This design was run with modified .lib files in place of the original ASAP7 PDK's. Gate delays, capacitances and power were changed (see the excerpt below), so these are not the results of the original ASAP7. The PDK's .lef, .gds and wire RC files are unchanged.

## src/rtl/cla_sub_pipe.sv

```systemverilog
// Two-stage pipelined carry-lookahead subtractor (d = a - b - bin) with valid/ready on both sides.
// Optional saturating mode under `CLA_SUB_SAT_EN: a borrowing result loads d = 0.
module cla_sub_pipe #(
    parameter int unsigned NBIT = 7
) (
    input  logic            clk,
    input  logic            rst_n,
    input  logic            in_valid,
    output logic            in_ready,
    input  logic [NBIT-1:0] a,
    input  logic [NBIT-1:0] b,
    input  logic            bin,
    output logic            out_valid,
    input  logic            out_ready,
    output logic [NBIT-1:0] d,
    output logic            bout,
    output logic            busy
);

    localparam int unsigned LO_W = NBIT / 2;
    localparam int unsigned HI_W = NBIT - LO_W;

    logic            s1_valid;
    logic [LO_W-1:0] s1_d_lo;
    logic            s1_c;
    logic [HI_W-1:0] s1_a_hi;
    logic [HI_W-1:0] s1_nb_hi;
    logic            s2_valid;

    logic            s1_load;
    logic            s2_load;

    // Handshake: stage 2 takes stage 1 whenever its slot is empty or draining.
    assign s2_load   = s1_valid & (~s2_valid | out_ready);
    assign in_ready  = ~s1_valid | s2_load;
    assign s1_load   = in_valid & in_ready;
    assign out_valid = s2_valid;
    assign busy      = s1_valid | s2_valid;

    // Low half: a + ~b + ~bin via generate/propagate ripple of lookahead terms.
    logic [LO_W-1:0] nb_lo;
    logic [LO_W-1:0] g_lo;
    logic [LO_W-1:0] p_lo;
    logic [LO_W-1:0] sum_lo;
    logic [LO_W:0]   c_lo;

    always_comb begin
        nb_lo   = ~b[LO_W-1:0];
        g_lo    = a[LO_W-1:0] & nb_lo;
        p_lo    = a[LO_W-1:0] ^ nb_lo;
        c_lo    = '0;
        c_lo[0] = ~bin;
        for (int unsigned i = 0; i < LO_W; i++) begin
            c_lo[i+1] = g_lo[i] | (p_lo[i] & c_lo[i]);
        end
        sum_lo = p_lo ^ c_lo[LO_W-1:0];
    end

    // High half from registered operands and the registered inter-half carry.
    logic [HI_W-1:0] g_hi;
    logic [HI_W-1:0] p_hi;
    logic [HI_W-1:0] sum_hi;
    logic [HI_W:0]   c_hi;
    logic            borrow;
    logic [NBIT-1:0] d_next;

    always_comb begin
        g_hi    = s1_a_hi & s1_nb_hi;
        p_hi    = s1_a_hi ^ s1_nb_hi;
        c_hi    = '0;
        c_hi[0] = s1_c;
        for (int unsigned i = 0; i < HI_W; i++) begin
            c_hi[i+1] = g_hi[i] | (p_hi[i] & c_hi[i]);
        end
        sum_hi = p_hi ^ c_hi[HI_W-1:0];
        borrow = ~c_hi[HI_W];
`ifdef CLA_SUB_SAT_EN
        d_next = borrow ? '0 : {sum_hi, s1_d_lo};
`else
        d_next = {sum_hi, s1_d_lo};
`endif
    end

    // Stage 1 registers.
    always_ff @(posedge clk or negedge rst_n) begin
        if (!rst_n) begin
            s1_valid <= 1'b0;
            s1_d_lo  <= '0;
            s1_c     <= 1'b0;
            s1_a_hi  <= '0;
            s1_nb_hi <= '0;
        end else if (s1_load) begin
            s1_valid <= 1'b1;
            s1_d_lo  <= sum_lo;
            s1_c     <= c_lo[LO_W];
            s1_a_hi  <= a[NBIT-1:LO_W];
            s1_nb_hi <= ~b[NBIT-1:LO_W];
        end else if (s2_load) begin
            s1_valid <= 1'b0;
        end
    end

    // Stage 2 registers drive the outputs directly.
    always_ff @(posedge clk or negedge rst_n) begin
        if (!rst_n) begin
            s2_valid <= 1'b0;
            d        <= '0;
            bout     <= 1'b0;
        end else if (s2_load) begin
            s2_valid <= 1'b1;
            d        <= d_next;
            bout     <= borrow;
        end else if (out_ready) begin
            s2_valid <= 1'b0;
        end
    end

endmodule

```

## config.mk

```make
export PLATFORM = asap7
export DESIGN_NAME = cla_sub_pipe
export DESIGN_NICKNAME = d
export VERILOG_FILES = /design/src/rtl/cla_sub_pipe.sv
export SDC_FILE = /design/constraint.sdc
export NUM_CORES = 1
export LEC_CHECK = 0
export ABC_AREA = 1
export BUFFER_PORTS_ARGS = -buffer_cell BUFx2_ASAP7_75t_R
export CAP_MARGIN = 20
export CORE_UTILIZATION = 60
export CORNER = WC
export CTS_CLUSTER_SIZE = 10
export DETAILED_ROUTE_END_ITERATION = 8
export GPL_ROUTABILITY_DRIVEN = 1
export HOLD_SLACK_MARGIN = 2.0
export PLACE_DENSITY = 0.9
export SLEW_MARGIN = 15
export SYNTH_ARGS = -nofsm -noshare
export SYNTH_HDL_FRONTEND = slang
export SYNTH_SLANG_ARGS = --single-unit
export WC_NLDM_LIB_FILES = /design/modified/asap7sc7p5t_AO_RVT_SS_nldm_211120.lib /design/modified/asap7sc7p5t_INVBUF_RVT_SS_nldm_220122.lib /design/modified/asap7sc7p5t_OA_RVT_SS_nldm_211120.lib /design/modified/asap7sc7p5t_SIMPLE_RVT_SS_nldm_211120.lib /design/modified/asap7sc7p5t_SEQ_RVT_SS_nldm_220123.lib
```

## constraint.sdc

```tcl
# times in ps, capacitances in fF
create_clock -name clk -period 1445 [get_ports clk]
set_clock_uncertainty 15 [all_clocks]
set_input_delay 289 -clock clk [delete_from_list [all_inputs] [get_ports clk]]
set_output_delay 289 -clock clk [all_outputs]
set_load 1 [all_outputs]
```

## asap7_excerpts/config.mk

```make
# From asap7/config.mk (excerpt)
# The design's config.mk overrides what is set with ?=.
export DONT_USE_CELLS          = *x1p*_ASAP7* *xp*_ASAP7*
export DONT_USE_CELLS          += SDF* ICG*
export PLACE_DENSITY ?= 0.60
export MIN_ROUTING_LAYER       ?= M2
export MIN_CLK_ROUTING_LAYER   ?= M4
export MAX_ROUTING_LAYER       ?= M7
```

## asap7_excerpts/tech.lef

```lef
# From asap7/lef/asap7_tech_1x_201209.lef (excerpt)
LAYER M1
  TYPE ROUTING ;
  DIRECTION VERTICAL ;
  PITCH 0.036 ;
  WIDTH 0.018 ;
END M1
LAYER M2
  TYPE ROUTING ;
  DIRECTION HORIZONTAL ;
  WIDTH 0.018 ;
  PITCH 0.045 0.036 ;
END M2
LAYER M3
  TYPE ROUTING ;
  DIRECTION VERTICAL ;
  PITCH 0.036 ;
  WIDTH 0.018 ;
END M3
LAYER M4
  TYPE ROUTING ;
  DIRECTION HORIZONTAL ;
  PITCH 0.048 ;
  WIDTH 0.024 ;
END M4
LAYER M5
  TYPE ROUTING ;
  DIRECTION VERTICAL ;
  PITCH 0.048 ;
  WIDTH 0.024 ;
END M5
LAYER M6
  TYPE ROUTING ;
  DIRECTION HORIZONTAL ;
  PITCH 0.064 ;
  WIDTH 0.032 ;
END M6
LAYER M7
  TYPE ROUTING ;
  DIRECTION VERTICAL ;
  PITCH 0.064 ;
  WIDTH 0.032 ;
  TYPE ROUTING ;
  DIRECTION VERTICAL ;
END M7
# From asap7/lef/asap7sc7p5t_28_R_1x_220121a.lef (excerpt)
SITE asap7sc7p5t
  CLASS CORE ;
  SIZE 0.054 BY 0.270 ;
END asap7sc7p5t
```

## asap7_excerpts/setRC.tcl

```tcl
# From asap7/setRC.tcl (excerpt)
# Resistance in kohm and capacitance in fF, per um of wire. Final timing uses extracted values instead.
set_layer_rc -layer M2 -resistance 4.62311E-02 -capacitance 1.84542E-01
set_layer_rc -layer M3 -resistance 3.63251E-02 -capacitance 1.53955E-01
set_layer_rc -layer M4 -resistance 2.03083E-02 -capacitance 1.89434E-01
set_layer_rc -layer M5 -resistance 1.93005E-02 -capacitance 1.71593E-01
set_layer_rc -layer M6 -resistance 1.18619E-02 -capacitance 1.76146E-01
set_layer_rc -layer M7 -resistance 1.25311E-02 -capacitance 1.47030E-01
set_wire_rc -signal -resistance 3.23151E-02 -capacitance 1.73323E-01
set_wire_rc -clock -resistance 5.13971E-02 -capacitance 1.44549E-01
```

## asap7_excerpts/modified/cells.lib

```liberty
/* modified .lib: these are not the original PDK's values */
/* An excerpt, not the whole library; the values are the modified ones that the flow read. It holds,
   for a selection of cell families, the type with the most total area after synthesis (run 1). It
   also covers part of the worst setup path after synthesis (run 1). Some of that path's arcs have
   their delay table, with only the index points near the path's slews and loads. Further tables are
   examples, with their first few index points only. Units and nominal conditions, the same in each
   file, are given once. Other cells, attributes and tables are omitted. */
/* /design/modified/asap7sc7p5t_INVBUF_RVT_SS_nldm_220122.lib (modified) */
library (asap7sc7p5t_INVBUF_RVT_SS_nldm_211120) {
  delay_model : table_lookup;
  capacitive_load_unit (1,ff);
  leakage_power_unit : "1pW";
  time_unit : "1ps";
  voltage_unit : "1V";
  input_threshold_pct_fall : 50;
  input_threshold_pct_rise : 50;
  nom_voltage : 0.63;
  output_threshold_pct_fall : 50;
  output_threshold_pct_rise : 50;
  slew_lower_threshold_pct_fall : 10;
  slew_lower_threshold_pct_rise : 10;
  slew_upper_threshold_pct_fall : 90;
  slew_upper_threshold_pct_rise : 90;
  lu_table_template (delay_template_7x7_x1) {
    variable_1 : input_net_transition;
    variable_2 : total_output_net_capacitance;
  }
  power_lut_template (power_template_7x7_x1) {
    variable_1 : input_transition_time;
    variable_2 : total_output_net_capacitance;
  }
  cell (BUFx12f_ASAP7_75t_R) {
    area : 0.26244;
    leakage_power () {
      value : 28401.7;
    }
    pin (Y) {
      direction : output;
      function : "A";
      timing () {
        related_pin : "A";
        timing_sense : positive_unate;
        timing_type : combinational;
        cell_rise (delay_template_7x7_x1) {
          index_1 ("5, 10");
          index_2 ("5.76, 11.52");
          values ( \
            "23.8466, 28.3355", \
            "26.0158, 30.5059" \
          );
        }
      }
    }
    pin (A) {
      direction : input;
      capacitance : 2.02348;
      rise_capacitance : 2.02348;
      fall_capacitance : 2.02258;
    }
  }
  cell (INVx1_ASAP7_75t_R) {
    area : 0.04374;
    leakage_power () {
      value : 1110.24;
    }
    pin (Y) {
      direction : output;
      function : "!A";
      internal_power () {
        related_pin : "A";
        rise_power (power_template_7x7_x1) {
          index_1 ("5, 10");
          index_2 ("0.72, 1.44");
          values ( \
            "0.0719088, 0.0730189", \
            "0.0698532, 0.0714355" \
          );
        }
      }
    }
    pin (A) {
      direction : input;
      capacitance : 0.4688;
      rise_capacitance : 0.4688;
      fall_capacitance : 0.468271;
    }
  }
  cell (INVx2_ASAP7_75t_R) {
    area : 0.05832;
    pin (Y) {
      direction : output;
      function : "!A";
      timing () {
        related_pin : "A";
        timing_sense : negative_unate;
        timing_type : combinational;
        cell_fall (delay_template_7x7_x1) {
          index_1 ("40, 80");
          index_2 ("1.44, 2.88");
          values ( \
            "15.8912, 21.2343", \
            "21.4519, 29.0447" \
          );
        }
      }
    }
    pin (A) {
      direction : input;
      capacitance : 0.898582;
      rise_capacitance : 0.898582;
      fall_capacitance : 0.897197;
    }
  }
}
/* /design/modified/asap7sc7p5t_OA_RVT_SS_nldm_211120.lib (modified) */
library (asap7sc7p5t_OA_RVT_SS_nldm_211120) {
  lu_table_template (delay_template_7x7_x1) {
    variable_1 : input_net_transition;
    variable_2 : total_output_net_capacitance;
  }
  cell (OAI21x1_ASAP7_75t_R) {
    area : 0.11664;
    leakage_power () {
      value : 3379.3;
    }
    pin (Y) {
      direction : output;
      function : "(!A1 * !A2) + (!B)";
      timing () {
        related_pin : "A1";
        timing_sense : negative_unate;
        timing_type : combinational;
        cell_rise (delay_template_7x7_x1) {
          index_1 ("5, 10");
          index_2 ("0.72, 1.44");
          values ( \
            "19.0412, 24.9333", \
            "20.8189, 26.6829" \
          );
        }
      }
    }
    pin (A1) {
      direction : input;
      capacitance : 0.853439;
      rise_capacitance : 0.853439;
      fall_capacitance : 0.845338;
    }
    pin (A2) {
      direction : input;
      capacitance : 0.725725;
      rise_capacitance : 0.725725;
      fall_capacitance : 0.724174;
    }
    pin (B) {
      direction : input;
      capacitance : 0.969075;
      rise_capacitance : 0.968311;
      fall_capacitance : 0.969075;
    }
  }
}
/* /design/modified/asap7sc7p5t_SIMPLE_RVT_SS_nldm_211120.lib (modified) */
library (asap7sc7p5t_SIMPLE_RVT_SS_nldm_211120) {
  lu_table_template (delay_template_7x7_x1) {
    variable_1 : input_net_transition;
    variable_2 : total_output_net_capacitance;
  }
  power_lut_template (power_template_7x7_x1) {
    variable_1 : input_transition_time;
    variable_2 : total_output_net_capacitance;
  }
  cell (FAx1_ASAP7_75t_R) {
    area : 0.20412;
    leakage_power () {
      value : 3621.33;
    }
    pin (CON) {
      direction : output;
      function : "(!A * !B) + (!A * !CI) + (!B * !CI)";
      timing () {
        related_pin : "A";
        timing_sense : negative_unate;
        timing_type : combinational;
        cell_rise (delay_template_7x7_x1) {
          index_1 ("5, 10, 20");
          index_2 ("0.72, 1.44, 2.88");
          values ( \
            "29.3143, 38.6923, 57.2906", \
            "31.0267, 40.4333, 59.0762", \
            "34.0513, 43.4914, 62.1168" \
          );
        }
      }
    }
    pin (SN) {
      direction : output;
      function : "(A * B * !CI) + (A * !B * CI) + (!A * B * CI) + (!A * !B * !CI)";
    }
    pin (A) {
      direction : input;
      capacitance : 1.58053;
      rise_capacitance : 1.58053;
      fall_capacitance : 1.57743;
    }
    pin (B) {
      direction : input;
      capacitance : 1.72938;
      rise_capacitance : 1.72843;
      fall_capacitance : 1.72938;
    }
    pin (CI) {
      direction : input;
      capacitance : 1.31233;
      rise_capacitance : 1.30801;
      fall_capacitance : 1.31233;
    }
  }
  cell (NAND2x1_ASAP7_75t_R) {
    area : 0.08748;
    leakage_power () {
      value : 1376.87;
    }
    pin (Y) {
      direction : output;
      function : "(!A) + (!B)";
      timing () {
        related_pin : "A";
        timing_sense : negative_unate;
        timing_type : combinational;
        cell_rise (delay_template_7x7_x1) {
          index_1 ("5, 10");
          index_2 ("0.72, 1.44");
          values ( \
            "20.8328, 27.4385", \
            "23.1211, 29.7836" \
          );
        }
      }
    }
    pin (A) {
      direction : input;
      capacitance : 0.776915;
      rise_capacitance : 0.776915;
      fall_capacitance : 0.749633;
    }
    pin (B) {
      direction : input;
      capacitance : 0.776533;
      rise_capacitance : 0.776456;
      fall_capacitance : 0.776533;
    }
  }
  cell (NOR2x1_ASAP7_75t_R) {
    area : 0.08748;
    leakage_power () {
      value : 1893.54;
    }
    pin (Y) {
      direction : output;
      function : "(!A * !B)";
      internal_power () {
        related_pin : "B";
        rise_power (power_template_7x7_x1) {
          index_1 ("5, 10");
          index_2 ("0.72, 1.44, 2.88");
          values ( \
            "0.17011, 0.172586, 0.173945", \
            "0.165549, 0.168519, 0.171003" \
          );
        }
      }
    }
    pin (A) {
      direction : input;
      capacitance : 1.14705;
      rise_capacitance : 1.11397;
      fall_capacitance : 1.14705;
    }
    pin (B) {
      direction : input;
      capacitance : 1.1659;
      rise_capacitance : 1.1659;
      fall_capacitance : 1.1638;
    }
  }
  cell (NOR3x2_ASAP7_75t_R) {
    area : 0.2916;
    pin (Y) {
      direction : output;
      function : "(!A * !B * !C)";
      timing () {
        related_pin : "C";
        timing_sense : negative_unate;
        timing_type : combinational;
        cell_rise (delay_template_7x7_x1) {
          index_1 ("5, 10, 20");
          index_2 ("2.88, 5.76, 11.52");
          values ( \
            "18.7794, 26.4946, 41.8593", \
            "20.1358, 27.8735, 43.2298", \
            "22.2895, 30.0378, 45.4443" \
          );
        }
      }
    }
    pin (A) {
      direction : input;
      capacitance : 3.0542;
      rise_capacitance : 3.0542;
      fall_capacitance : 3.04471;
    }
    pin (B) {
      direction : input;
      capacitance : 2.97288;
      rise_capacitance : 2.89263;
      fall_capacitance : 2.97288;
    }
    pin (C) {
      direction : input;
      capacitance : 2.73306;
      rise_capacitance : 2.62851;
      fall_capacitance : 2.73306;
    }
  }
  cell (OR2x2_ASAP7_75t_R) {
    area : 0.08748;
    leakage_power () {
      value : 2943.53;
    }
    pin (Y) {
      direction : output;
      function : "(A) + (B)";
      timing () {
        related_pin : "A";
        timing_sense : positive_unate;
        timing_type : combinational;
        cell_rise (delay_template_7x7_x1) {
          index_1 ("5, 10, 20");
          index_2 ("1.44, 2.88, 5.76");
          values ( \
            "25.4445, 30.6202, 39.9876", \
            "27.2813, 32.452, 41.849", \
            "30.7616, 35.919, 45.2934" \
          );
        }
      }
    }
    pin (A) {
      direction : input;
      capacitance : 0.539259;
      rise_capacitance : 0.529693;
      fall_capacitance : 0.539259;
    }
    pin (B) {
      direction : input;
      capacitance : 0.554976;
      rise_capacitance : 0.554976;
      fall_capacitance : 0.553829;
    }
  }
  cell (TIEHIx1_ASAP7_75t_R) {
    area : 0.04374;
    leakage_power () {
      value : 1.35422;
    }
    pin (H) {
      direction : output;
      function : "1";
    }
  }
}
/* /design/modified/asap7sc7p5t_SEQ_RVT_SS_nldm_220123.lib (modified) */
library (asap7sc7p5t_SEQ_RVT_SS_nldm_220123) {
  lu_table_template (delay_template_7x7) {
    variable_1 : input_net_transition;
    variable_2 : total_output_net_capacitance;
  }
  power_lut_template (passive_power_template_7x1) {
    variable_1 : input_transition_time;
  }
  cell (DFFASRHQNx1_ASAP7_75t_R) {
    area : 0.37908;
    leakage_power () {
      value : 7167.86;
    }
    pin (QN) {
      direction : output;
      function : "IQN";
      timing () {
        related_pin : "CLK";
        timing_sense : non_unate;
        timing_type : rising_edge;
        cell_rise (delay_template_7x7) {
          index_1 ("5, 10, 20");
          index_2 ("0.72, 1.44");
          values ( \
            "94.2639, 104.427", \
            "96.5664, 106.748", \
            "101.214, 111.406" \
          );
        }
      }
    }
    pin (CLK) {
      direction : input;
      capacitance : 0.464361;
      rise_capacitance : 0.464361;
      fall_capacitance : 0.463734;
      internal_power () {
        when : "(!D * !RESETN * !SETN * !QN)";
        rise_power (passive_power_template_7x1) {
          index_1 ("5, 10, 20");
          values ( \
            "0.14222, 0.141166, 0.139498" \
          );
        }
      }
    }
    pin (D) {
      direction : input;
      capacitance : 0.564758;
      rise_capacitance : 0.564758;
      fall_capacitance : 0.558212;
    }
    pin (RESETN) {
      direction : input;
      capacitance : 0.753307;
      rise_capacitance : 0.753307;
      fall_capacitance : 0.750141;
    }
    pin (SETN) {
      direction : input;
      capacitance : 1.09826;
      rise_capacitance : 1.09826;
      fall_capacitance : 1.09771;
    }
    ff (IQN,IQNN) {
      clear : "!SETN";
      clocked_on : "CLK";
      next_state : "!D";
      preset : "!RESETN";
    }
  }
}
```

The following results are with the modified .lib, not the original.
== Yosys cells after proc, flatten, opt, wreduce, memory -nomap -nowiden ==
Index checks and enable logic that the tools add are counted.

* Flip-flop bits (word level): 22
* Input bits: 19
* Word-level logic and storage cells: 45

* Mux-type cells: 4
* Reductions and logical operators: 2
* Bitwise logic cells: 31

{| class="wikitable"
|+ Operators by type and width
! operator !! number
|-
| $or A1 B1 Y1 || 10
|-
| $and A1 B1 Y1 || 9
|-
| $xor A4 B4 Y4 || 2
|-
| $xor A3 B3 Y3 || 2
|-
| $and A4 B4 Y4 || 1
|-
| $mux W1 || 4
|-
| $not A1 Y1 || 4
|-
| $not A4 Y4 || 1
|-
| $reduce_bool A2 Y1 || 2
|-
| $and A3 B3 Y3 || 1
|-
| $not A3 Y3 || 1
|}

== Logic depth before layout (Yosys ltp) ==
Gate-level depths: netlist (run 1).

* Depth in word-level cells: 10
* Mapped depth: 9

== Worst setup path before layout (run 1) ==
OpenSTA, ideal clock, no wires.

* Kind: input-to-output
* Start: input port out_ready
* End: output port in_ready
* Path slack: 803.6 ps
* Required time: 1141.0 ps
* Cell stages on the path: 2
* Arrival time: 337.4 ps
* Cells stage by stage: NOR3x2 > INVx2

* Cells in the longest elaborated chain, start to end: 3

{| class="wikitable"
|+ Ends and longest elaborated chain
! what !! line !! RTL
|-
| start: declaration || 14 || <nowiki>input logic out_ready,</nowiki>
|-
| $or A1 B1 Y1 || 34 || <nowiki>assign s2_load = s1_valid & (~s2_valid | out_ready);</nowiki>
|-
| $and A1 B1 Y1 || 34 ||
|-
| $or A1 B1 Y1 || 35 || <nowiki>assign in_ready = ~s1_valid | s2_load;</nowiki>
|-
| end: declaration || 9 || <nowiki>output logic in_ready,</nowiki>
|}

Every way passes these cells.

== Worst setup path in the final report (run 1) ==
Same ends and word-level chain as after synthesis.

== Cells and area after synthesis (run 1), for the excerpt's cell types ==
{| class="wikitable"
|+ Cells by type
! cell type !! number !! total area (µm²)
|-
| DFFASRHQNx1 || 22 || 8.340
|-
| NOR2x1 || 44 || 3.849
|-
| INVx1 || 36 || 1.575
|-
| FAx1 || 7 || 1.429
|-
| BUFx12f || 2 || 0.525
|-
| OAI21x1 || 3 || 0.350
|-
| NOR3x2 || 1 || 0.292
|-
| NAND2x1 || 2 || 0.175
|-
| INVx2 || 2 || 0.117
|-
| OR2x2 || 1 || 0.087
|-
| TIEHIx1 || 1 || 0.044
|-
| types not in the excerpt (4) || 20 || 3.062
|-
| all cells || 141 || 19.843
|}

== Worst setup path after synthesis (run 1), arc by arc ==
OpenSTA, ideal clock, no wires.

* Kind: input-to-output
* Input arrival: 289.0 ps

{| class="wikitable"
|+ Arc by arc
! cell type !! timing arc !! edge in and out !! input slew (ps) !! output load (fF) !! cell delay (ps)
|-
| NOR3x2 || C to Y || fall to rise || 0.0 || 7.31 || 29.2
|-
| INVx2 || A to Y || rise to fall || 53.2 || 1.78 || 19.1
|}

* Arrival time: 337.4 ps
* Required time: 1141.0 ps
* Path slack: 803.6 ps

The following results are with the modified .lib, not the original.
==> key figures, run 1 <==
Routing
  – # DRC: 0
  – Initial DRT Pass Iterations: 2
  – DR iter-0 viols: 18
  – Drt via density: roughly 4.6
  – Final ANT Viol Nets: 0
  – Detailed-route wire length per cell: about 1.1 um
  – DR vias: between 1000 and 1500
  – Total wire length: around 250 um

Die
  – Row count: 21
  – Core Area: 32.5 um^2
  – Initial core utilization: about three fifths
  – Die Footprint: about 60 um^2
  – DIE HEIGHT: between 7 and 8 um
  – Die Width: slightly below 8 um
  – Num ports: 30

Place
  – IO Port Bufs: 29
  – Pre-CTS setup slack: between 600 and 700 ps
  – DP HPWL: between 200 and 250 um
  – GPL Wtd Cong: between 0.5 and 0.6

Clock network
  – Clock tree from TritonCTS: done
  – Clk Latency, worst-skew pair: 82 ps
  – # H-tree levels: 1
  – Post-CTS Setup Bufs: 0
  – Worst-case clock buffer depth: 2
  – CTS Hold Buffers Added: 0
  – CTS resizes: 0
  – TritonCTS buffer count: 3
  – Reg clk slew, reported paths: 66 ps
  – CTS Sinks: 22
  – Root Driver: BUFx2

GRT
  – Total grt overflow: 0
  – Total track usage: 6.25%
  – First-pass GRT wire length: ~480 um
  – Vias in the first global route: 1133
  – Largest net degree at the start of global routing: 23

Synth
  – Post-Synthesis Cells: around 140
  – Synth cell types: 15
  – Sequential cell area fraction in the yosys report: approximately 42%
  – YS warnings: 1
  – Post-synthesis register bit count: 22
  – Area leader, netlist: DFFASRHQNx1
  – Netlist Area Pre-Place: about 20 um^2
  – Top area cells in the synthesized netlist: DFFASRHQNx1 (42%), NOR2x1 (19%), NOR3x1 (11%)
  – Synth top area share: a little over two fifths
  – Mean Syn Cell Area: between 0.1 and 0.15 um^2

Final layout
  – Nets: ~220
  – Register area: 8.34 um^2
  – Layout Utilization: approximately 70%
  – Diodes inserted: 0
  – Fill count: about 190
  – Area delta synth->final: 17.3%
  – Area occupied by multi-input gates: around 8.7 um^2
  – Share of cells above drive strength 1: between 20% and 30%

Worst setup path
  – R2R Setup Slk: roughly 940 ps
  – Worst r2r dst: s1_d_lo[0]$_DFFE_PN0P_
  – Crit. End Element: output port
  – Reg2reg start: s1_valid$_DFFE_PN0P_
  – Worst R2R Path Depth: 4
  – Cell chain of the critical path: BUFx2 > NOR3x2 > INVx2 > BUFx2
  – Worst Path Buf+Inv: 3
  – Crit path max-delay family: buffers and inverters
  – Crit-path slowest cell: NOR3x2
  – Cell mode on critical path: BUFx2
  – Worst Path Arrival: ~490 ps
  – Worst Setup EP: in_ready
  – Slowest stage delay, CP: ~76 ps
  – Worst EP required: about 1100 ps
  – Worst setup path startpoint: out_ready
  – Startpoint types: primary input
  – Stages on the worst setup path: 4
  – Worst Path Max Fanout: 14
  – Worst setup path class: in2out

Outcome
  – Outcome: finished, final reports clean

Timing
  – FMAX: about 1.3 GHz
  – Final setup fails: 0
  – Post-route clock period utilization: between 50% and 60%
  – RSZ-0062 raised after global routing: no
  – Final WS setup: between 600 and 700 ps
  – Slew Limit Fails: 0
  – Setup Total Neg Slack: 0 ps
  – Slew margin rel.: about a third
  – Final hold vios: 0
  – Least-Margin Pin Slew: about 220 ps
  – Tmin final: slightly below 800 ps

Flow run
  – Max-Cap Viols: 0

Power and ir drop
  – Worst IR drop on VDD: approximately 1.1 mV
  – PD cells: between 1500 and 2000 mW/mm^2
  – Leakage: around 300 nW

Min path
  – Worst hold path class: reg2reg
-- placed cells by master (no fill, tap or decap), drive strengths merged --
cell type	instances
NOR3	15
FA	7
BUF	32
OR2	1
NOR2	46
DFFASRHQN	22
NAND2	2
INV	38
OAI21	3
TIEHI	22
-- through the flow --
stage / hold WS, ps / cells / total power [W] / cell area, um^2
detailed placement: 98.1 / 227 / 0.0000303 / 23.1
finish: 93.9 / 230 / 0.0000355 / 23.3
global placement: 95.7 / 227 / 0.0000299 / 23.1
floorplan: 96.1 / 162 / 0.0000271 / 20.8
global route: 100 / 230 / 0.0000374 / 23.3
CTS: 96.3 / 230 / 0.0000358 / 23.3
-- layout make-up --
| type | instances | share of cell area (%) |
|---|---|---|
| Multi-Input combinational cell | 74 | 37.5 |
| Sequential cell | 22 | 35.8 |
| Timing Repair Buffer | 29 | 9.09 |
| Inverter | 38 | 7.27 |
| Tap cell | 42 | 5.26 |
| Tie cell | 22 | 4.14 |
| Clock buffer | 3 | 0.940 |
-- tightest hold or removal path, stage by stage (launching register included) --
cell and delay [ps]:
DFFASRHQNx1 110, INVx1 18, NOR2x1 15, NOR2x1 10
-- worst min path at each step --
stage / to / slack (ps) / from / cells after the start
after floorplan: d[1]$_DFFE_PN0P_ / 96 / s1_d_lo[1]$_DFFE_PN0P_ / 3
after global placement: d[0]$_DFFE_PN0P_ / 96 / d[0]$_DFFE_PN0P_ / 3
after detailed placement: d[0]$_DFFE_PN0P_ / 98 / d[0]$_DFFE_PN0P_ / 3
after CTS: d[0]$_DFFE_PN0P_ / 96 / d[0]$_DFFE_PN0P_ / 3
after global routing: d[6]$_DFFE_PN0P_ / 100 / d[6]$_DFFE_PN0P_ / 3
final: d[0]$_DFFE_PN0P_ / 94 / d[0]$_DFFE_PN0P_ / 3
-- cell families (layout without fill, tap and decap cells) --
group / after synthesis / count (layout) / share of synthesized area [%]
fa+ha+maj: 7 / 7 / 7.20
flops: 22 / 22 / 42.0
buf+inv: 44 / 70 / 13.8
simple gates: 64 / 64 / 35.0
other cells: 1 / 22 / 0.220
compound gates: 3 / 3 / 1.76
-- where the power goes --
| part | switching, W | total (W) | internal [W] |
|---|---|---|---|
| clock | 0.00000413 | 0.00000579 | 0.00000165 |
| sequential | 0.00000119 | 0.0000127 | 0.0000114 |
| combinational | 0.0000105 | 0.0000170 | 0.00000630 |
| total | 0.0000159 | 0.0000355 | 0.0000194 |
-- registers in the layout (all words and copies together) (netlist names) --
register and count:
bout 1, d 7, out_valid 1, s1_a_hi 4, s1_c 1, s1_d_lo 3
s1_nb_hi 4, s1_valid 1
-- synth_stat cells --
master,number
OR2x2,1
TIEHIx1,1
NOR3x2,1
BUFx3,1
INVx1,36
OAI21x1,3
BUFx12f,2
NOR2x1,44
INVx2,2
NOR3x1,14
NOR2x2,2
NAND2x1,2
DFFASRHQNx1,22
FAx1,7
BUFx6f,3
-- routing by layer --
metal / part of all wire [%] / wire length, um / vias up / global-route usage (%)
M7: 0 / 0 / - / 0
M6: 0 / 0 / 0 / 0
M5: 4.3 / 11 / 0 / 3.37
M4: 11 / 29 / 11 / 2.54
M3: 51 / 130 / 60 / 12.9
M2: 32 / 81 / 542 / 12.0
M1: - / - / 453 / -
Power figures use the tool's default switching activity.
==> run 2, diff against run 1 <==
--- a/config.mk
+++ b/config.mk
@@ -8,13 +8,13 @@
 export ABC_AREA = 1
 export BUFFER_PORTS_ARGS = -buffer_cell BUFx2_ASAP7_75t_R
 export CAP_MARGIN = 20
-export CORE_UTILIZATION = 60
+export CORE_UTILIZATION = 50
 export CORNER = WC
 export CTS_CLUSTER_SIZE = 10
 export DETAILED_ROUTE_END_ITERATION = 8
 export GPL_ROUTABILITY_DRIVEN = 1
 export HOLD_SLACK_MARGIN = 2.0
-export PLACE_DENSITY = 0.9
+export PLACE_DENSITY = 0.81
 export SLEW_MARGIN = 15
 export SYNTH_ARGS = -nofsm -noshare
 export SYNTH_HDL_FRONTEND = slang
==> constraint.sdc (replaced) <==
# times in ps, capacitances in fF
create_clock -name clk -period 690 [get_ports clk]
set_clock_uncertainty 15 [all_clocks]
set_input_delay 138 -clock clk [delete_from_list [all_inputs] [get_ports clk]]
set_output_delay 138 -clock clk [all_outputs]
set_load 1 [all_outputs]
The following results are with the modified .lib, not the original.
==> run 2 against run 1 <==
  * Critical endpoint is now busy
  * Worst hold slack lost 45 ps
  * Global-route usage fell by 0.53 points
  * Die area is 15% higher
  * Clock power increased by 110%
  * Critical path type is now reg2out
  * Flip-flop and latch count unchanged
==> key figures, run 2 (synthesis results as in run 1) <==
Clock network
  – CTS Sinks: 22
  – Post-CTS Setup Bufs: 0
  – Reg clk slew, reported paths: 64 ps
  – CTS resizes: 0
  – CTS Hold Buffers Added: 0
  – TritonCTS buffer count: 3
  – Root Driver: BUFx2
  – # H-tree levels: 1
  – Clock tree from TritonCTS: done
  – Worst-case clock buffer depth: 2
  – Clk Latency, worst-skew pair: around 80 ps

GRT
  – Vias in the first global route: about 1200
  – First-pass GRT wire length: slightly below 500 um
  – Total grt overflow: 0
  – Largest net degree at the start of global routing: 23
  – Total track usage: roughly 5.7%

Timing
  – Slew Limit Fails: 0
  – Tmin final: approximately 560 ps
  – Final WS setup: 126 ps
  – RSZ-0062 raised after global routing: no
  – Final setup fails: 0
  – Final hold vios: 0
  – Slew margin rel.: a little under a third
  – FMAX: 1.77 GHz
  – Post-route clock period utilization: between 80% and 90%
  – Least-Margin Pin Slew: 220 ps
  – Setup Total Neg Slack: 0 ps

Die
  – Die Footprint: 68.9 um^2
  – Row count: 23
  – Die Width: 8.30 um
  – Num ports: 30
  – Initial core utilization: approximately half
  – DIE HEIGHT: approximately 8.3 um
  – Core Area: a little under 40 um^2

Worst setup path
  – R2R Setup Slk: roughly 180 ps
  – Worst EP required: roughly 540 ps
  – Crit. End Element: output port
  – Worst Path Arrival: between 400 and 500 ps
  – Startpoint types: register
  – Worst setup path class: reg2out
  – Worst Path Max Fanout: 8

Power and ir drop
  – Internal: 0.0000407 W
  – Power share of the clock group: 16.1%
  – Sequential power share: a little over a third
  – Switching Share: 44.9%
  – Comb pwr share: about half
  – Worst IR drop on VDD: approximately 1.1 mV
  – NetSw: ~0.000033 W
  – Leakage: about 300 nW
  – PD cells: between 3000 and 4000 mW/mm^2

Final layout
  – Max FFs per register: 7
  – Biggest regs: d x7, s1_a_hi x4, s1_nb_hi x4
  – Biggest register: d
  – Diodes inserted: 0
  – Most frequent cells in the layout: NOR2x1 (44), INVx1 (36), BUFx2 (32), DFFASRHQNx1 (22), TIEHIx1 (22)
  – Area delta synth->final: 18.3%
  – Register area: between 8 and 9 um^2
  – Area occupied by multi-input gates: around 8.7 um^2
  – Commonest non-fill, non-tap cell in the layout: NOR2x1
  – Share of cells above drive strength 1: about a fifth
  – Nets: 217
  – Fill count: 216

Routing
  – # DRC: 0
  – Wire length on M2: ~96 um
  – WL M4: 34 um
  – Total wire length: around 270 um
  – DR iter-0 viols: 24
  – Initial DRT Pass Iterations: 2
  – Final ANT Viol Nets: 0
  – DR vias: 1100
  – Detailed-route wire length per cell: around 1.2 um
  – Drt via density: around 4.7
  – DR WL M3: 136 um

Place
  – DP HPWL: between 200 and 250 um
  – IO Port Bufs: 29
  – Pre-CTS setup slack: approximately 190 ps
  – GPL Wtd Cong: approximately 0.51

Outcome
  – Outcome: finished, final reports clean

Min path
  – Worst hold path class: in2async

Flow run
  – Max-Cap Viols: 0
[run 2: power groups by stage]
stage          combinational (W)  clock [W]  sequential, W
2_1_floorplan          0.0000302          0      0.0000262
3_3_place_gp           0.0000355          0      0.0000270
3_5_place_dp           0.0000362          0      0.0000273
4_1_cts                0.0000363  0.0000123      0.0000267
5_1_grt                0.0000381  0.0000131      0.0000270
6_report               0.0000358  0.0000120      0.0000266
[run 2: path summary, 6_finish.rpt]
check	startpoint	endpoint	cells past startpoint
max	s1_valid$_DFFE_PN0P_	busy	2
min	rst_n	bout$_DFFE_PN0P_	1
min in group clk	a[5]	s1_a_hi[2]$_DFFE_PN0P_	3
max in group asynchronous	rst_n	s1_a_hi[0]$_DFFE_PN0P_	1
max reg2reg	s1_a_hi[0]$_DFFE_PN0P_	d[6]$_DFFE_PN0P_	9
min reg2reg	d[0]$_DFFE_PN0P_	d[0]$_DFFE_PN0P_	3
[run 2: layout make-up]
class / instances / share of cell area, %
Sequential cell: 22 / 35.5
Tie cell: 22 / 4.10
Multi-Input combinational cell: 74 / 37.1
Timing Repair Buffer: 30 / 9.38
Inverter: 38 / 7.20
Clock buffer: 3 / 0.932
Tap cell: 46 / 5.71
[run 2: layer usage]
layer	share of wire [%]	track usage (%)	vias up
M1	-	-	455
M2	35	11.6	576
M3	50	11.6	60
M5	2.2	1.79	0
M6	0	0	0
M7	0	0	-
M4	12	3.11	9
[run 2: worst max-delay path: stages, from the launching register on]
cell         delay (ps)
DFFASRHQNx1         215
NAND2x1              66
BUFx2                50
[run 2: per-stage QoR]
| stage | utilization [%] | instance area, um^2 | cells | total power [W] | hold WS (ps) |
|---|---|---|---|---|---|
| floorplan | - | 20.8 | 162 | 0.0000564 | 87.7 |
| global placement | 59.8 | 23.3 | 232 | 0.0000625 | 95.3 |
| detailed placement | 59.8 | 23.3 | 232 | 0.0000635 | 95.3 |
| CTS | 60.3 | 23.5 | 235 | 0.0000753 | 48.0 |
| global route | 60.3 | 23.5 | 235 | 0.0000781 | 47.2 |
| finish | 60.3 | 23.5 | 235 | 0.0000745 | 48.4 |
==> run 3, diff against run 2 <==
--- a/config.mk
+++ b/config.mk
@@ -5,16 +5,16 @@
 export SDC_FILE = /design/constraint.sdc
 export NUM_CORES = 1
 export LEC_CHECK = 0
-export ABC_AREA = 1
+export ABC_AREA = 0
 export BUFFER_PORTS_ARGS = -buffer_cell BUFx2_ASAP7_75t_R
 export CAP_MARGIN = 20
-export CORE_UTILIZATION = 50
+export CORE_UTILIZATION = 53
 export CORNER = WC
 export CTS_CLUSTER_SIZE = 10
 export DETAILED_ROUTE_END_ITERATION = 8
 export GPL_ROUTABILITY_DRIVEN = 1
 export HOLD_SLACK_MARGIN = 2.0
-export PLACE_DENSITY = 0.81
+export PLACE_DENSITY = 0.83
 export SLEW_MARGIN = 15
 export SYNTH_ARGS = -nofsm -noshare
 export SYNTH_HDL_FRONTEND = slang
==> constraint.sdc (replaced) <==
# times in ps, capacitances in fF
create_clock -name clk -period 560 [get_ports clk]
set_clock_uncertainty 15 [all_clocks]
set_input_delay 112 -clock clk [delete_from_list [all_inputs] [get_ports clk]]
set_output_delay 112 -clock clk [all_outputs]
set_load 1 [all_outputs]
The following results are with the modified .lib, not the original.
==> run 3 against run 2 <==
  * Die area fell by 17%
  * Largest power group is now sequential cells
  * Area after synthesis is 17% lower
  * Combinational power decreased by 7.5%
  * Final area down 14%
  * Register-to-register slack worse by 120 ps
  * Cell count is 16% lower
  * Worst hold slack worse by 28 ps
  * First-iteration DRC count rose by 13%
  * Sequential share of layout area grew 5.6 points
  * Worst setup slack got worse by 75 ps
  * Non-clock buffer count increased by 1
==> key figures, run 3 <==
Final layout
  – Final Cell Area: 20.3 um^2
  – Layout Utilization: between 60% and 70%
  – Share of cells above drive strength 1: between 30% and 40%
  – Biggest register: d
  – Diodes inserted: 0
  – Commonest non-fill, non-tap cell in the layout: BUFx2
  – Biggest regs: d x7, s1_a_hi x4, s1_nb_hi x4
  – Nets: ~190
  – Area delta synth->final: 23.2%
  – Max FFs per register: 7
  – Most frequent cells in the layout: BUFx2 (32), INVx1 (24), DFFASRHQNx1 (22), TIEHIx1 (22), OA21x2 (11)

Routing
  – DR WL M3: about 120 um
  – WL M4: 27 um
  – Total wire length: roughly 250 um
  – DR vias: 1029
  – Wire length on M2: about 88 um
  – Initial DRT Pass Iterations: 2
  – Final ANT Viol Nets: 0
  – Detailed-route wire length per cell: between 1 and 1.5 um
  – Drt via density: 5.22
  – # DRC: 0
  – DR iter-0 viols: 27

GRT
  – Global-route M3 utilization: around 11%
  – Vias in the first global route: ~1000
  – Grt M4 use: about 2.4%
  – Largest net degree at the start of global routing: 23
  – Total track usage: just under 6%
  – GRT busiest layer: M2
  – First-pass GRT wire length: 439 um
  – Total grt overflow: 0
  – M2 GRT Util: approximately an eighth

Die
  – Core Area: ~30 um^2
  – DIE HEIGHT: 7.58 um
  – Die Footprint: 57.4 um^2
  – Die Width: about 7.6 um
  – Num ports: 30
  – Row count: 20
  – Initial core utilization: roughly 55%

Synth
  – Most frequent cell after synthesis: INVx1
  – YS warnings: 1
  – Post-Synthesis Cells: 107
  – Top FF cell, synth: DFFASRHQNx1
  – Area leader, netlist: DFFASRHQNx1
  – Simple logic cell fraction of the synthesized area: a little over a tenth
  – Post-synthesis register bit count: 22
  – Netlist Area Pre-Place: 16.5 um^2
  – Most instantiated cells after synthesis: INVx1 (24), DFFASRHQNx1 (22), OA21x2 (11), AOI21x1 (9)
  – Main combinational cell family by area after synthesis: compound AO/OA/AOI/OAI gates
  – Xor and xnor area share after synthesis: 0%
  – Sequential cell area fraction in the yosys report: about half
  – Mean Syn Cell Area: around 0.15 um^2
  – Complex-gate fraction of the synthesized area: approximately a fifth
  – Adder-cell area share of the yosys netlist: ~8.7%
  – Top area cells in the synthesized netlist: DFFASRHQNx1 (51%), FAx1 (8.7%), OA21x2 (6.8%)
  – Synth cell types: 17
  – Synth top area share: between 50% and 60%
  – Synth async-reset ratio: 100%

Clock network
  – Reg clk slew, reported paths: ~62 ps
  – Post-CTS Setup Bufs: 0
  – CTS resizes: 0
  – Worst-case clock buffer depth: 2
  – TritonCTS buffer count: 3
  – Root Driver: BUFx2
  – Clock tree from TritonCTS: done
  – CTS Sinks: 22
  – # H-tree levels: 1
  – CTS Hold Buffers Added: 0
  – Clk Latency, worst-skew pair: around 79 ps

Timing
  – Slew margin rel.: 45.9%
  – Slew Limit Fails: 0
  – Final setup fails: 0
  – Post-route clock period utilization: around nine tenths
  – Least-Margin Pin Slew: 173 ps
  – RSZ-0062 raised after global routing: no
  – FMAX: roughly 2 GHz
  – Setup Total Neg Slack: 0 ps
  – Tmin final: ~500 ps
  – Final hold vios: 0
  – Final WS setup: a little over 50 ps

Outcome
  – Outcome: finished, final reports clean

Power and ir drop
  – Total Power: a little over 0.00008 W
  – Internal: between 0.00004 and 0.00005 W
  – Worst IR drop on VDD: 2.10 mV
  – NetSw: about 0.000032 W
  – Leakage: around 300 nW
  – PD cells: between 3000 and 4000 mW/mm^2
  – Sequential power share: about two fifths
  – Comb pwr share: 40.9%
  – Power share of the clock group: between 10% and 20%
  – Switching Share: 40.0%

Worst setup path
  – Worst EP required: 433 ps
  – Worst setup path class: reg2out
  – Startpoint types: register
  – Worst Path Arrival: between 300 and 400 ps
  – Crit. End Element: output port
  – Worst R2R Path Depth: 9
  – Worst Path Max Fanout: 12

Place
  – DP HPWL: ~210 um
  – Pre-CTS setup slack: about 75 ps
  – Area after DPL: 20.1 um^2
  – GPL Wtd Cong: about 0.50
  – IO Port Bufs: 29

Min path
  – Worst hold path class: in2async

Flow run
  – Max-Cap Viols: 0
==> run 3: cell types whose count changed in the layout (fill, tap and decap cells not counted), sizes merged, moves of 2 or more <==
| cell | before | now |
|---|---|---|
| OR3 | 0 | 2 |
| AND2 | 0 | 6 |
| OA21 | 0 | 11 |
| NOR2 | 46 | 5 |
| AO21 | 0 | 7 |
| OAI21 | 3 | 1 |
| AOI21 | 0 | 9 |
| NAND2 | 2 | 6 |
| INV | 38 | 24 |
| NOR3 | 15 | 0 |
==> run 3: layer usage <==
metal | vias up | share of wire (%)
M3 | 59 | 48
M6 | 0 | 0
M5 | 0 | 5.3
M7 | - | 0
M4 | 14 | 11
M1 | 387 | -
M2 | 569 | 36
==> run 3: area by class of cell <==
type,count,area (um^2)
multi-input cells,55,6.27
clock buffers,3,0.219
well taps,40,1.17
fillers,167,9.45
inverters,24,1.05
tie cells,22,0.962
flip-flops and latches,22,8.34
repair buffers,31,2.29
==> run 3: cells by family after synthesis <==
| logic type | Yosys count |
|---|---|
| buf+inv | 29 |
| fa+ha+maj | 7 |
| simple gates | 19 |
| other cells | 1 |
| flops | 22 |
| compound gates | 29 |
==> run 3: power groups by stage <==
stage / registers [W] / logic [W] / clock network [W]
after floorplan: 0.0000335 / 0.0000248 / 0
after global placement: 0.0000339 / 0.0000328 / 0
after detailed placement: 0.0000342 / 0.0000333 / 0
after CTS: 0.0000335 / 0.0000334 / 0.0000148
after global routing: 0.0000340 / 0.0000353 / 0.0000157
final: 0.0000334 / 0.0000331 / 0.0000144
==> run 3: through the flow <==
stage	hold WS [ps]	instances
after detailed placement	101	194
after CTS	21.7	197
final	20.7	197
after global routing	20.9	197
after global placement	99.6	194
after floorplan	61.7	128
==> run 3: worst max-delay path, stage by stage (launching register included) <==
cell and delay, ps:
DFFASRHQNx1 133, BUFx3 62, OR3x1 63, BUFx2 45
==> run 3: final timing paths <==
check | startpoint | to | slack (ps)
min in group clk | out_ready | out_valid$_DFFE_PN0P_ | 30
min reg2reg | s1_d_lo[2]$_DFFE_PN0P_ | d[2]$_DFFE_PN0P_ | 99
max reg2reg | s1_a_hi[0]$_DFFE_PN0P_ | d[6]$_DFFE_PN0P_ | 63
max in group asynchronous | rst_n | s1_nb_hi[3]$_DFFE_PN0P_ | 456
max | s1_valid$_DFFE_PN0P_ | in_ready | 51
min | rst_n | s1_nb_hi[0]$_DFFE_PN0P_ | 21
